**src/rtl/spi_flash_pkg.sv**
```systemverilog
// Shared definitions for the EN25F80 read-only SPI flash controller.
// Build option: define SPI_FLASH_FAST_READ_EN to issue FAST READ (0x0B) with
// eight dummy clocks instead of plain READ (0x03).
package spi_flash_pkg;

    localparam logic [7:0] OP_READ      = 8'h03;
    localparam logic [7:0] OP_FAST_READ = 8'h0B;

    typedef enum logic [2:0] {
        IDLE,
        CS_SETUP,
        SHIFT,
        CS_HOLD,
        DONE
    } state_t;

`ifdef SPI_FLASH_FAST_READ_EN
    // opcode + 24-bit address + 8 dummy clocks + 32 data bits
    localparam int SHIFT_BITS = 72;
`else
    // opcode + 24-bit address + 32 data bits
    localparam int SHIFT_BITS = 64;
`endif

    // Complete MOSI frame for one word read; the trailing zeros are
    // clocked out while the data word comes back on MISO.
    function automatic logic [SHIFT_BITS-1:0] build_frame(input logic [31:0] addr);
`ifdef SPI_FLASH_FAST_READ_EN
        build_frame = {OP_FAST_READ, 4'h0, addr[19:2], 2'b00, 8'h00, 32'h0};
`else
        build_frame = {OP_READ, 4'h0, addr[19:2], 2'b00, 32'h0};
`endif
    endfunction

endpackage

```
**src/rtl/spi_flash_shifter.sv**
```systemverilog
// SCK generator, bit counter and MOSI/MISO shift registers for one SPI frame.
// The frame length is set by SHIFT_BITS (FAST READ when SPI_FLASH_FAST_READ_EN
// is defined). SPI mode 0: SCK idles low, MISO is sampled on the rising edge,
// MOSI advances on the falling edge.
module spi_flash_shifter
    import spi_flash_pkg::*;
#(
    parameter int CLK_DIV = 2,
    parameter int WIDTH   = SHIFT_BITS
) (
    input  logic             clkMain,
    input  logic             rst,
    input  logic             load,
    input  logic [WIDTH-1:0] load_data,
    input  logic             start,
    input  logic [6:0]       bits,
    input  logic             miso,
    output logic             sck,
    output logic             mosi,
    output logic             done,
    output logic [31:0]      rx_word
);

    localparam logic [15:0] DIV_LAST = 16'(CLK_DIV - 1);

    logic             active_reg;
    logic             sck_reg;
    logic [15:0]      div_cnt_reg;
    logic [6:0]       bit_cnt_reg;
    logic [WIDTH-1:0] tx_reg;
    logic [31:0]      rx_reg;
    logic             half_end;

    // Last clkMain cycle of the current SCK half period.
    assign half_end = active_reg && (div_cnt_reg == DIV_LAST);
    // Asserted in the cycle whose closing edge is the final falling SCK edge.
    assign done     = half_end && sck_reg && (bit_cnt_reg == bits - 7'd1);

    assign sck  = sck_reg;
    assign mosi = tx_reg[WIDTH-1];

    // First received byte sits in rx_reg[31:24]; present it little-endian.
    generate
        for (genvar gi = 0; gi < 4; gi++) begin : g_byte_swap
            assign rx_word[8*gi +: 8] = rx_reg[8*(3-gi) +: 8];
        end
    endgenerate

    // Divider, SCK toggling and both shift registers.
    always_ff @(posedge clkMain) begin
        if (rst) begin
            active_reg  <= 1'b0;
            sck_reg     <= 1'b0;
            div_cnt_reg <= '0;
            bit_cnt_reg <= '0;
            tx_reg      <= '0;
            rx_reg      <= '0;
        end else begin
            if (load) begin
                tx_reg <= load_data;
            end
            if (start) begin
                active_reg  <= 1'b1;
                sck_reg     <= 1'b0;
                div_cnt_reg <= '0;
                bit_cnt_reg <= '0;
            end else if (active_reg) begin
                if (half_end) begin
                    div_cnt_reg <= '0;
                    sck_reg     <= ~sck_reg;
                    if (!sck_reg) begin
                        rx_reg <= {rx_reg[30:0], miso};
                    end else begin
                        tx_reg      <= {tx_reg[WIDTH-2:0], 1'b0};
                        bit_cnt_reg <= bit_cnt_reg + 7'd1;
                        if (done) begin
                            active_reg <= 1'b0;
                        end
                    end
                end else begin
                    div_cnt_reg <= div_cnt_reg + 16'd1;
                end
            end
        end
    end

endmodule

```
**src/rtl/spi_flash_ctrl.sv**
```systemverilog
// Read-only EN25F80 controller: one CPU word read becomes one SPI READ frame,
// with the CPU stalled through busy_o until the word is assembled.
// Build option: SPI_FLASH_FAST_READ_EN selects FAST READ with dummy clocks.
module spi_flash_ctrl
    import spi_flash_pkg::*;
#(
    parameter int CLK_DIV = 2,
    parameter int CS_HIGH = 4
) (
    input  logic        clkMain,
    input  logic        rst,
    input  logic        devEnable_i,
    input  logic        readEnable_i,
    input  logic [31:0] addr_i,
    output logic [31:0] readData_o,
    output logic        busy_o,
    output logic        spi_clk,
    output logic        spi_cs_n,
    output logic        spi_di,
    input  logic        spi_do
);

    localparam int          GAP_W      = (CS_HIGH < 1) ? 1 : $clog2(CS_HIGH + 1);
    localparam logic [GAP_W-1:0] GAP_LOAD = GAP_W'(CS_HIGH);
    localparam logic [15:0] PHASE_LAST = 16'(CLK_DIV - 1);

    state_t           state_reg, state_next;
    logic             cs_n_reg;
    logic [GAP_W-1:0] gap_cnt_reg;
    logic [15:0]      phase_cnt_reg;
    logic [31:0]      read_data_reg;

    logic             request;
    logic             phase_last;
    logic             load, start, cs_assert, cs_release, capture;
    logic             shift_done;
    logic [31:0]      rx_word;

    assign request    = devEnable_i & readEnable_i;
    assign phase_last = (phase_cnt_reg == PHASE_LAST);

    assign busy_o     = request & (state_reg != DONE);
    assign spi_cs_n   = cs_n_reg;
    assign readData_o = read_data_reg;

    spi_flash_shifter #(
        .CLK_DIV (CLK_DIV),
        .WIDTH   (SHIFT_BITS)
    ) u_shifter (
        .clkMain   (clkMain),
        .rst       (rst),
        .load      (load),
        .load_data (build_frame(addr_i)),
        .start     (start),
        .bits      (7'(SHIFT_BITS)),
        .miso      (spi_do),
        .sck       (spi_clk),
        .mosi      (spi_di),
        .done      (shift_done),
        .rx_word   (rx_word)
    );

    // FSM state register.
    always_ff @(posedge clkMain) begin
        if (rst) begin
            state_reg <= IDLE;
        end else begin
            state_reg <= state_next;
        end
    end

    // Next-state and per-cycle control strobes.
    always_comb begin
        state_next = state_reg;
        load       = 1'b0;
        start      = 1'b0;
        cs_assert  = 1'b0;
        cs_release = 1'b0;
        capture    = 1'b0;
        case (state_reg)
            IDLE: begin
                if (request && (gap_cnt_reg == '0)) begin
                    load       = 1'b1;
                    cs_assert  = 1'b1;
                    state_next = CS_SETUP;
                end
            end
            CS_SETUP: begin
                if (phase_last) begin
                    start      = 1'b1;
                    state_next = SHIFT;
                end
            end
            SHIFT: begin
                if (shift_done) begin
                    state_next = CS_HOLD;
                end
            end
            CS_HOLD: begin
                if (phase_last) begin
                    cs_release = 1'b1;
                    capture    = 1'b1;
                    state_next = DONE;
                end
            end
            DONE: begin
                state_next = IDLE;
            end
            default: begin
                state_next = IDLE;
            end
        endcase
    end

    // Chip select, inter-frame gap, setup/hold timing and the read word.
    always_ff @(posedge clkMain) begin
        if (rst) begin
            cs_n_reg      <= 1'b1;
            gap_cnt_reg   <= GAP_LOAD;
            phase_cnt_reg <= '0;
            read_data_reg <= '0;
        end else begin
            if (cs_assert) begin
                cs_n_reg <= 1'b0;
            end else if (cs_release) begin
                cs_n_reg <= 1'b1;
            end

            if (cs_release) begin
                gap_cnt_reg <= GAP_LOAD;
            end else if (cs_n_reg && (gap_cnt_reg != '0)) begin
                gap_cnt_reg <= gap_cnt_reg - 1'b1;
            end

            if (state_next != state_reg) begin
                phase_cnt_reg <= '0;
            end else begin
                phase_cnt_reg <= phase_cnt_reg + 16'd1;
            end

            if (capture) begin
                read_data_reg <= rx_word;
            end
        end
    end

endmodule
```
**config.mk**
```make
export PLATFORM = ihp-sg13g2
export DESIGN_NAME = spi_flash_ctrl
export DESIGN_NICKNAME = d
export VERILOG_FILES = /design/src/rtl/spi_flash_pkg.sv /design/src/rtl/spi_flash_shifter.sv /design/src/rtl/spi_flash_ctrl.sv
export SDC_FILE = /design/constraint.sdc
export NUM_CORES = 1
export LEC_CHECK = 0
export BUFFER_PORTS_ARGS = -buffer_cell sg13g2_buf_4
export CORE_ASPECT_RATIO = 1.2
export CORE_MARGIN = 20
export CORE_UTILIZATION = 40
export CTS_BUF_LIST = sg13g2_buf_16
export CTS_CLUSTER_SIZE = 4
export DETAILED_ROUTE_END_ITERATION = 6
export PLACE_DENSITY = 0.64
export SLEW_MARGIN = 20
export SYNTH_ARGS = -nofsm -noshare
export SYNTH_HDL_FRONTEND = slang
export SYNTH_SLANG_ARGS = --single-unit
export TNS_END_PERCENT = 10
```
**constraint.sdc**
```tcl
create_clock -name clkMain -period 2.3 [get_ports clkMain]
set_input_delay 0 -clock clkMain [delete_from_list [all_inputs] [get_ports clkMain]]
set_output_delay 0 -clock clkMain [all_outputs]
set_load 0.01 [all_outputs]
```
==> results of run 1 <==
[cells by family (layout without fill, tap and decap cells)]
kind of cell	Yosys count	after routing	share of synthesized area, %
AOI/OAI and AO/OA	148	148	10.2
xor gates and xnor gates	40	40	3.78
buffers and inverters	78	241	4.79
DFF	176	176	56.1
muxes	32	32	3.78
other	1	176	0.0472
and+or+nand+nor	355	355	21.4
[cell type report]
| type | instances | area share, % |
|---|---|---|
| Sequential cell | 176 | 42.9 |
| Multi-Input combinational cell | 575 | 29.9 |
| Clock buffer | 49 | 11.0 |
| Timing Repair Buffer | 169 | 9.24 |
| Tie cell | 176 | 6.35 |
| Clock inverter | 16 | 0.433 |
| Inverter | 7 | 0.189 |
[Yosys cell counts (4+ instances only)]
cell type / instances / area (sq um)
nor2_1: 51 / 370
and2_1: 97 / 880
mux2_1: 32 / 581
inv_1: 7 / 38.1
nor4_2: 6 / 131
nand2b_1: 4 / 36.3
nor2b_1: 38 / 345
dfrbpq_1: 176 / 8620
nor3_1: 54 / 490
and4_1: 6 / 87.1
buf_8: 8 / 189
nand3_1: 56 / 508
a221oi_1: 20 / 290
o21ai_1: 47 / 426
nand2_1: 15 / 109
and3_1: 4 / 50.8
a21oi_1: 49 / 445
buf_2: 21 / 191
xnor2_1: 23 / 334
xor2_1: 17 / 247
a21o_1: 32 / 406
nand4_1: 12 / 131
buf_1: 40 / 290
[metal layers]
metal   track usage [%]  vias up  part of all wire [%]
Metal5                0        -                     0
Metal4          0.00787        0                   2.1
Metal3             9.05       81                    40
Metal2             16.5     2779                    58
Metal1                -     3503                     -
[worst paths after layout]
| kind | startpoint | slack, ns | end | cells past startpoint |
|---|---|---|---|---|
| hold reg to reg | u_shifter.tx_reg[0] | 0.28 | u_shifter.tx_reg[0] | 2 |
| hold / removal | devEnable_i | 0.26 | busy_o | 4 |
| setup reg to reg | u_shifter.div_cnt_reg[8] | 0.51 | phase_cnt_reg[4] | 6 |
| setup / recovery | u_shifter.div_cnt_reg[8] | 0.51 | phase_cnt_reg[4] | 6 |
[report_power, final]
group	switching, uW	total (uW)	internal [uW]
logic	131	216	84.9
registers	17.4	4210	4190
clock network	1180	4280	3100
total	1320	8710	7380
[tightest hold or removal path, cell delays in order]
cell	delay (ns)
buf_4	0.06
nand2_1	0.07
a21oi_1	0.05
buf_4	0.09
[stage by stage]
step / util [%] / power [uW] / hold slack (ns)
after CTS: 53.2 / 8760 / 0.289
after detailed placement: 46.3 / 4430 / 0.236
final: 53.2 / 8710 / 0.259
after global placement: 46.3 / 4430 / 0.233
after floorplan: - / 4370 / 0.0877
after global routing: 53.2 / 8930 / 0.310
==> impl_metrics.yaml, run 1 <==
placement:
  dp_slack_ns: 0.495
  gp_congestion: 0.499
  placed_area_sq_mm: 0.0175
  dp.cells: 1083
  hpwlAfterDp_mm: 18.3
  portBuffers: 58
setup_path:
  cp_max_fo: 8
  critical_path_required_ns: 2.46
  start_kind: "register"
  crit_arrival_ns: 1.95
  crit_slowest_cell: "nor4_1"
  critical_path_class: "reg2reg"
  crit_buf_inv: 1
  critical-path-top-delay-family: "simple AND/OR/NAND/NOR gates"
  worst_path_largest_cell_delay_ns: 0.34
  crit_chain: "nor4_1, nand3_1, or4_1, o21ai_1, buf_1, nor2_1"
  endpoint_kind: "register"
sta:
  hold_viol_final: 0
  drv_fanout: 1
  fin_tns_setup_ns: 0
  drv_slew: 0
  fmax_mhz: 558
  grt_setup_unrepaired: "false"
  fin_ws_ns: 0.507
  finalCritPeriodShare_pct: 78.0
  slew_headroom_pct: 82.0
  fin_skew_ns: 0.00802
  fin_crit_ns: 1.79
  finalSetupViolCount: 0
  worstMarginPinSlew_ns: 0.451
detailed_routing:
  wl_per_cell_um: 21.7
  drc: 0
  final_antenna_net_count: 0
  vias: 6363
  routed_via_density: 5.45
  wl_metal2_mm: 14.6
  dr_wl_metal4_um: 535
  wl_metal3_mm: 10.2
  routed_wl_mm: 25.4
  drtPass1Iterations: 4
  drt_iter0_markers: 296
clock_network:
  cts_tree: "done"
  post_cts_resized: 0
  htree_num_levels: 5
  cts_hold_buf: 20
  ctsLongestPathBuffers: 3
  clkSlewWorstSetupHoldPaths_ns: 0.02
  cts_buffers: 49
  post-cts-setup-buffers: 0
  clock_latency_ns: 0.29
  ctsRootBufferMaster: "buf_16"
  cts_sinks: 176
floorplan:
  initial_utilization_pct: 40.7
  coreArea_sq_mm: 0.0378
  rows: 56
  tapCellCount: 0
  dieArea_sq_mm: 0.0558
  io_pins: 73
  die_y_um: 255
  fp.dieW_um: 219
power_and_ir_drop:
  powerDensity_mw_per_mm2: 433
  leakage_uw: 1.25
  peakVddDrop_uv: 4590
final_layout:
  fillers: 2042
  syn_to_final_growth_pct: 30.8
  multi_input_area_sq_mm: 0.00601
  final_cell_area_sq_mm: 0.0201
  layout-drive-gt1-share_pct: 10.6
  diodes: 0
  largest_reg_flops: 64
  register_area_sq_mm: 0.00862
  final_cell_mix: "dfrbpq_1, tiehi, and2_1"
  fin_cells: 1168
  num-nets-final: 1191
synthesis:
  ys_warn_count: 1
  synth.distinct_cells: 31
  synthCells: 830
  synth_seq_cells: 176
  syn_area_per_cell_sq_um: 18.5
  syn-cell-area_sq_mm: 0.0154
  synth_ff_type: "dfrbpq_1"
  ys_seq_area_share_pct: 56.1
grt:
  antenna_found_initial: 0
  grtUsageTotal_pct: 6.19
  grt_pass1_vias: 6769
  grt_overflow: 0
  grt_max_degree: 17
  grt_pass1_wl_mm: 41.7
job:
  maxCapViolations: 0
status:
  status: "finished, violations left"
  violations: "max-fanout violations"
hold_path:
  hold_path_class: "in2out"
Note: power is estimated with default switching activity, not from simulation.
==> inputs of run 2 (changes only) <==
--- a/config.mk
+++ b/config.mk
@@ -12,7 +12,7 @@
 export CTS_BUF_LIST = sg13g2_buf_16
 export CTS_CLUSTER_SIZE = 4
 export DETAILED_ROUTE_END_ITERATION = 6
-export PLACE_DENSITY = 0.64
+export PLACE_DENSITY = 0.66
 export SLEW_MARGIN = 20
 export SYNTH_ARGS = -nofsm -noshare
 export SYNTH_HDL_FRONTEND = slang
==> constraint.sdc (replaced) <==
create_clock -name clkMain -period 1.6 [get_ports clkMain]
set_input_delay 0 -clock clkMain [delete_from_list [all_inputs] [get_ports clkMain]]
set_output_delay 0 -clock clkMain [all_outputs]
set_load 0.01 [all_outputs]
==> run 2 against run 1 <==
  * Largest cell class unchanged
  * Routed wire length is 2.0% higher
  * Worst hold slack got worse by 0.22 ns
  * Global-route usage up 0.15 points
  * Final area increased by 2.5%
  * Clock skew increased by 0.0067 ns
  * Sequential power increased by 44%
  * Power increased by 44%
  * Final cell count rose by 3.2%
  * The flow still finishes with violations (max-fanout violations)
  * First-iteration DRC count is 16% higher
  * Non-clock buffer count increased by 37
  * Die area did not move
==> impl_metrics.yaml, run 2 (same netlist as run 1, synthesis figures left out) <==
sta:
  slew_headroom_pct: 87.4
  grt_setup_unrepaired: "false"
  fin_skew_ns: 0.0147
  drv_slew: 0
  worstMarginPinSlew_ns: 0.316
  hold_viol_final: 0
  fin_ws_ns: 0.104
  finalSetupViolCount: 0
  fin_crit_ns: 1.50
  fin_tns_setup_ns: 0
  drv_fanout: 1
  fmax_mhz: 669
  finalCritPeriodShare_pct: 93.5
status:
  violations: "max-fanout violations"
  status: "finished, violations left"
setup_path:
  critical_path_required_ns: 1.76
  r2r_start: "u_shifter.div_cnt_reg[4]"
  reg2regPathDepth: 7
  critical_path_class: "reg2reg"
  start_kind: "register"
  crit_arrival_ns: 1.66
  r2r-end: "u_shifter.rx_reg[6]"
  endpoint_kind: "register"
  ff2ff_setup_slack_ns: 0.10
  cp_max_fo: 8
  critPathLaunch: "u_shifter.div_cnt_reg[4]"
  worstSetupEndpoint: "u_shifter.rx_reg[6]"
power_and_ir_drop:
  seqPwrFrac_pct: 48.3
  p_switching_uw: 1900
  pwr-share-comb_pct: 2.7
  powerDensity_mw_per_mm2: 608
  switching_share_pct: 15.1
  clkPwrFrac_pct: 49.0
  peakVddDrop_uv: 10500
  leakage_uw: 1.22
  internal-power_uw: 10600
clock_network:
  cts_tree: "done"
  cts_buffers: 49
  clock_latency_ns: 0.29
  ctsLongestPathBuffers: 3
  ctsRootBufferMaster: "buf_16"
  clkSlewWorstSetupHoldPaths_ns: 0.02
  htree_num_levels: 5
  cts_sinks: 176
grt:
  grt_max_degree: 17
  grtUsageTotal_pct: 6.34
  grt_pass1_wl_mm: 42.4
  grt_overflow: 0
  antenna_found_initial: 0
  grt_pass1_vias: 6791
final_layout:
  fillers: 2035
  multi_input_area_sq_mm: 0.00603
  final_util_pct: 54.5
  num-nets-final: 1228
  layout-drive-gt1-share_pct: 12.9
  final_cell_area_sq_mm: 0.0206
  register_area_sq_mm: 0.00862
  fin_cells: 1205
  diodes: 0
  syn_to_final_growth_pct: 34.0
  largest_reg_flops: 64
  final_cell_mix: "dfrbpq_1, tiehi, and2_1"
detailed_routing:
  drtPass1Iterations: 4
  routed_via_density: 5.40
  vias: 6506
  drt_iter0_markers: 344
  routed_wl_mm: 25.9
  wl_per_cell_um: 21.5
  final_antenna_net_count: 0
  drc: 0
floorplan:
  fp.dieW_um: 219
  die_y_um: 255
  coreArea_sq_mm: 0.0378
  rows: 56
  initial_utilization_pct: 40.7
  tapCellCount: 0
  dieArea_sq_mm: 0.0558
  io_pins: 73
hold_path:
  hold_path_class: "in2reg"
  whs_path_depth: 3
placement:
  portBuffers: 58
  dp_slack_ns: -0.0575
  hpwlAfterDp_mm: 18.8
  placed_area_sq_mm: 0.0179
  dp.cells: 1118
  gp_congestion: 0.502
job:
  maxCapViolations: 0
==> run 2: changes by cell type in the layout (fill, tap and decap cells not counted), sizes merged <==
cell / previous run / this run
buf: 198 / 236
dlygate4sd3: 20 / 19
==> run 2: layout make-up <==
cell class,instances,share of cell area (%)
Inverter,7,0.185
Clock inverter,16,0.423
Tie cell,176,6.20
Clock buffer,49,10.8
Multi-Input combinational cell,575,29.2
Timing Repair Buffer,206,11.3
Sequential cell,176,41.8
==> run 2: through the flow <==
step | power [uW] | hold WS [ns]
global route | 12900 | 0.0346
finish | 12500 | 0.0358
global placement | 6380 | 0.233
detailed placement | 6390 | 0.237
CTS | 12600 | 0.0251
floorplan | 6280 | 0.0877
==> run 2: per-layer routing <==
metal | vias up | wire length [um] | GRT usage [%]
Metal5 | - | 33 | 0
Metal4 | 4 | 499 | 0.181
Metal2 | 2837 | 15200 | 17.4
Metal1 | 3585 | - | -
Metal3 | 80 | 10100 | 8.78
==> run 2: timing repair <==
action                     CTS  global route
setup buffers                0             3
hold buffers                19             0
hold endpoints to repair    19             0
pin swaps                    0             3
setup endpoints to repair    8            51
gates resized for setup      2             5
==> run 2: critical path, cell delays in order (launching register included) <==
cell and delay [ns]:
dfrbpq_1 0.21, or4_1 0.24, or3_2 0.24, nor4_2 0.17
buf_8 0.14, buf_8 0.08, buf_4 0.12, mux2_1 0.17
==> run 2: worst min path at each step <==
stage,to,from,slack [ns]
3_5_place_dp,u_shifter.tx_reg[37],addr_i[5],0.24
2_1_floorplan,busy_o,devEnable_i,0.09
5_1_grt,u_shifter.rx_reg[7],rst,0.03
4_1_cts,u_shifter.rx_reg[7],rst,0.03
3_3_place_gp,u_shifter.tx_reg[51],addr_i[19],0.23
6_report,u_shifter.rx_reg[7],rst,0.04
==> run 2: power groups by stage <==
stage / clock [uW] / combinational [uW] / sequential [uW]
after floorplan: 0 / 193 / 6080
after global placement: 0 / 294 / 6090
after detailed placement: 0 / 298 / 6090
after CTS: 6220 / 328 / 6050
after global routing: 6430 / 378 / 6050
final: 6140 / 336 / 6050
==> inputs of run 3 (changes only) <==
--- a/config.mk
+++ b/config.mk
@@ -12,9 +12,10 @@
 export CTS_BUF_LIST = sg13g2_buf_16
 export CTS_CLUSTER_SIZE = 4
 export DETAILED_ROUTE_END_ITERATION = 6
-export PLACE_DENSITY = 0.66
+export PLACE_DENSITY = 0.65
 export SLEW_MARGIN = 20
 export SYNTH_ARGS = -nofsm -noshare
 export SYNTH_HDL_FRONTEND = slang
+export SYNTH_HIERARCHICAL = 1
 export SYNTH_SLANG_ARGS = --single-unit
 export TNS_END_PERCENT = 10
==> run 3 against run 2 <==
  * Worst hold slack worse by 0.013 ns
  * Die area rose by 7.7%
  * Routed wire length grew 4.1%
  * Power up 2.0%
  * Sequential share of layout area decreased by 5.0 points
  * The run still ends with max-fanout violations unresolved
  * Final cell count up 17%
  * Largest power group unchanged
  * Global-route usage fell by 0.29 points
  * Register-to-register slack got worse by 0.04 ns
  * Flip-flop and latch count is the same
  * Combinational power grew 50%
  * Clock skew shrank 0.0064 ns
==> impl_metrics.yaml, run 3 <==
status:
  status: "finished, violations left"
  violations: "max-fanout violations"
detailed_routing:
  drt_iter0_markers: 251
  routed_via_density: 4.94
  drtPass1Iterations: 4
  routed_wl_mm: 26.9
  final_antenna_net_count: 0
  vias: 6984
  drc: 0
  wl_per_cell_um: 19.0
power_and_ir_drop:
  internal-power_uw: 10800
  clkPwrFrac_pct: 48.2
  peakVddDrop_uv: 8000
  pwr-share-comb_pct: 3.9
  switching_share_pct: 15.6
  p_total_uw: 12800
  leakage_uw: 1.27
  seqPwrFrac_pct: 47.9
  powerDensity_mw_per_mm2: 546
  p_switching_uw: 1990
grt:
  grt_pass1_vias: 7264
  grtUsageTotal_pct: 6.05
  grt_max_degree: 17
  antenna_found_initial: 0
  grt_overflow: 0
  grt_pass1_wl_mm: 43.8
final_layout:
  diodes: 0
  final_util_pct: 57.1
  largest_reg_flops: 64
  register_area_sq_mm: 0.00863
  final_common_cell: "tiehi"
  multi_input_area_sq_mm: 0.00769
  num-nets-final: 1438
  fin_cells: 1415
  fillers: 2131
  layout-drive-gt1-share_pct: 21.2
  syn_to_final_growth_pct: 39.2
  final_cell_mix: "tiehi, dfrbpq_1, nor2_1"
floorplan:
  coreArea_sq_mm: 0.0409
  rows: 58
  io_pins: 73
  dieArea_sq_mm: 0.0601
  fp.dieW_um: 227
  die_y_um: 265
  initial_utilization_pct: 41.1
  tapCellCount: 0
clock_network:
  cts_sinks: 176
  cts_tree: "done"
  clkSlewWorstSetupHoldPaths_ns: 0.02
  cts_buffers: 49
  htree_num_levels: 5
  clock_latency_ns: 0.29
  ctsLongestPathBuffers: 3
  ctsRootBufferMaster: "buf_16"
sta:
  worstMarginPinSlew_ns: 0.353
  hold_viol_final: 0
  fin_tns_setup_ns: 0
  hold_ws_ns: 0.0231
  grt_setup_unrepaired: "true"
  finalCritPeriodShare_pct: 96.1
  drv_slew: 0
  fmax_mhz: 650
  fin_skew_ns: 0.00837
  slew_headroom_pct: 85.9
  drv_fanout: 1
  fin_crit_ns: 1.54
  finalSetupViolCount: 0
synthesis:
  yosysMostFrequentCell: "dfrbpq_1"
  synth_top_area_share_pct: 51.3
  synth.distinct_cells: 36
  syn-cell-area_sq_mm: 0.0168
  synth_comb_area_leader: "simple AND/OR/NAND/NOR gates"
  synth_ff_type: "dfrbpq_1"
  yosys-top-cells-area: "dfrbpq_1, mux2_1, nor2_1"
  synth_xor_xnor_area_share_pct: 3.28
  ys_top_cells_by_count: "dfrbpq_1, nor2_1, mux2_1"
  synthCells: 945
  ys_warn_count: 4
  syn_area_per_cell_sq_um: 17.8
  ys_seq_area_share_pct: 51.3
  synth_seq_cells: 176
  synth-simple-area-share_pct: 25.7
  yosys.area.top_type: "dfrbpq_1"
  synth_compound_area_share_pct: 3.78
  synth.mux.area_fraction_pct: 10.8
setup_path:
  cp_max_fo: 8
  endpoint_kind: "register"
  crit_chain: "nor4_2, nand4_1, nor4_2, nor2b_2, inv_2, nand4_1, buf_4, buf_1, nor2_1, nor3_1"
  crit_slowest_cell: "nor2b_2"
  critical_path_class: "reg2reg"
  critical_path_required_ns: 1.75
  ff2ff_setup_slack_ns: 0.06
  crit_buf_inv: 3
  critical-path-top-delay-family: "simple AND/OR/NAND/NOR gates"
  worst_path_largest_cell_delay_ns: 0.20
  crit_arrival_ns: 1.69
  start_kind: "register"
placement:
  portBuffers: 58
  gp_congestion: 0.474
  hpwlAfterDp_mm: 19.5
  dp.cells: 1321
job:
  maxCapViolations: 0
hold_path:
  hold_path_class: "in2reg"
## run 3: power by group through the flow
stage | sequential, uW | clock [uW] | combinational (uW)
after global routing | 6120 | 6430 | 560
final | 6120 | 6160 | 503
after detailed placement | 6160 | 0 | 439
after global placement | 6160 | 0 | 434
after CTS | 6110 | 6240 | 477
after floorplan | 6150 | 0 | 323
## run 3: per-layer routing
layer   track usage (%)  vias to the layer above  routed length [um]
Metal1                -                     4004                   -
Metal4                0                        0                 246
Metal5                0                        -                   0
Metal2             15.8                     2917               15700
Metal3             9.16                       63               11000
## run 3: what timing repair did
| action | 4_1_cts | 5_1_grt |
|---|---|---|
| pin swaps | 2 | 11 |
| gates cloned | 0 | 0 |
| endpoints found under the setup margin | 51 | 139 |
| gates resized for setup | 3 | 75 |
| setup buffers | 7 | 5 |
| hold buffers | 18 | 0 |
| hold endpoints to repair | 18 | 0 |
## run 3: tightest hold or removal path, stage by stage
cell	delay (ns)
buf_4	0.06
mux2_1	0.11
nor2_1	0.06
nor3_1	0.04
## run 3: final timing paths
check | start | end | cells after the start
max | phase_cnt_reg[14] | u_shifter/tx_reg[18] | 10
min | addr_i[6] | u_shifter/tx_reg[38] | 4
max reg2reg | phase_cnt_reg[14] | u_shifter/tx_reg[18] | 10
min reg2reg | u_shifter/rx_reg[31] | u_shifter/rx_reg[31] | 2
## run 3: cell type report
cell class                 count  area share (%)
clock buffer                  49            9.50
clock inverter                16           0.372
inverter                      17           0.403
multi-input combinational    679            32.9
sequential                   176            36.9
tie                          250            7.76
timing repair buffer         228            12.2
## run 3: kinds of logic (layout without fill, tap and decap cells)
group,after synthesis,in the layout
AOI/OAI and AO/OA,49,49
xor gates and xnor gates,38,38
buffers and inverters,87,310
DFF,176,176
muxes,100,100
other,3,250
and+or+nand+nor,492,492
## run 3: per-stage QoR
stage	instance area, sq um	setup slack [ns]
2_1_floorplan	18900	-0.128
3_3_place_gp	20200	0.0158
3_5_place_dp	20200	-0.0376
4_1_cts	22900	-0.00566
5_1_grt	23400	-0.0937
6_report	23400	0.0626
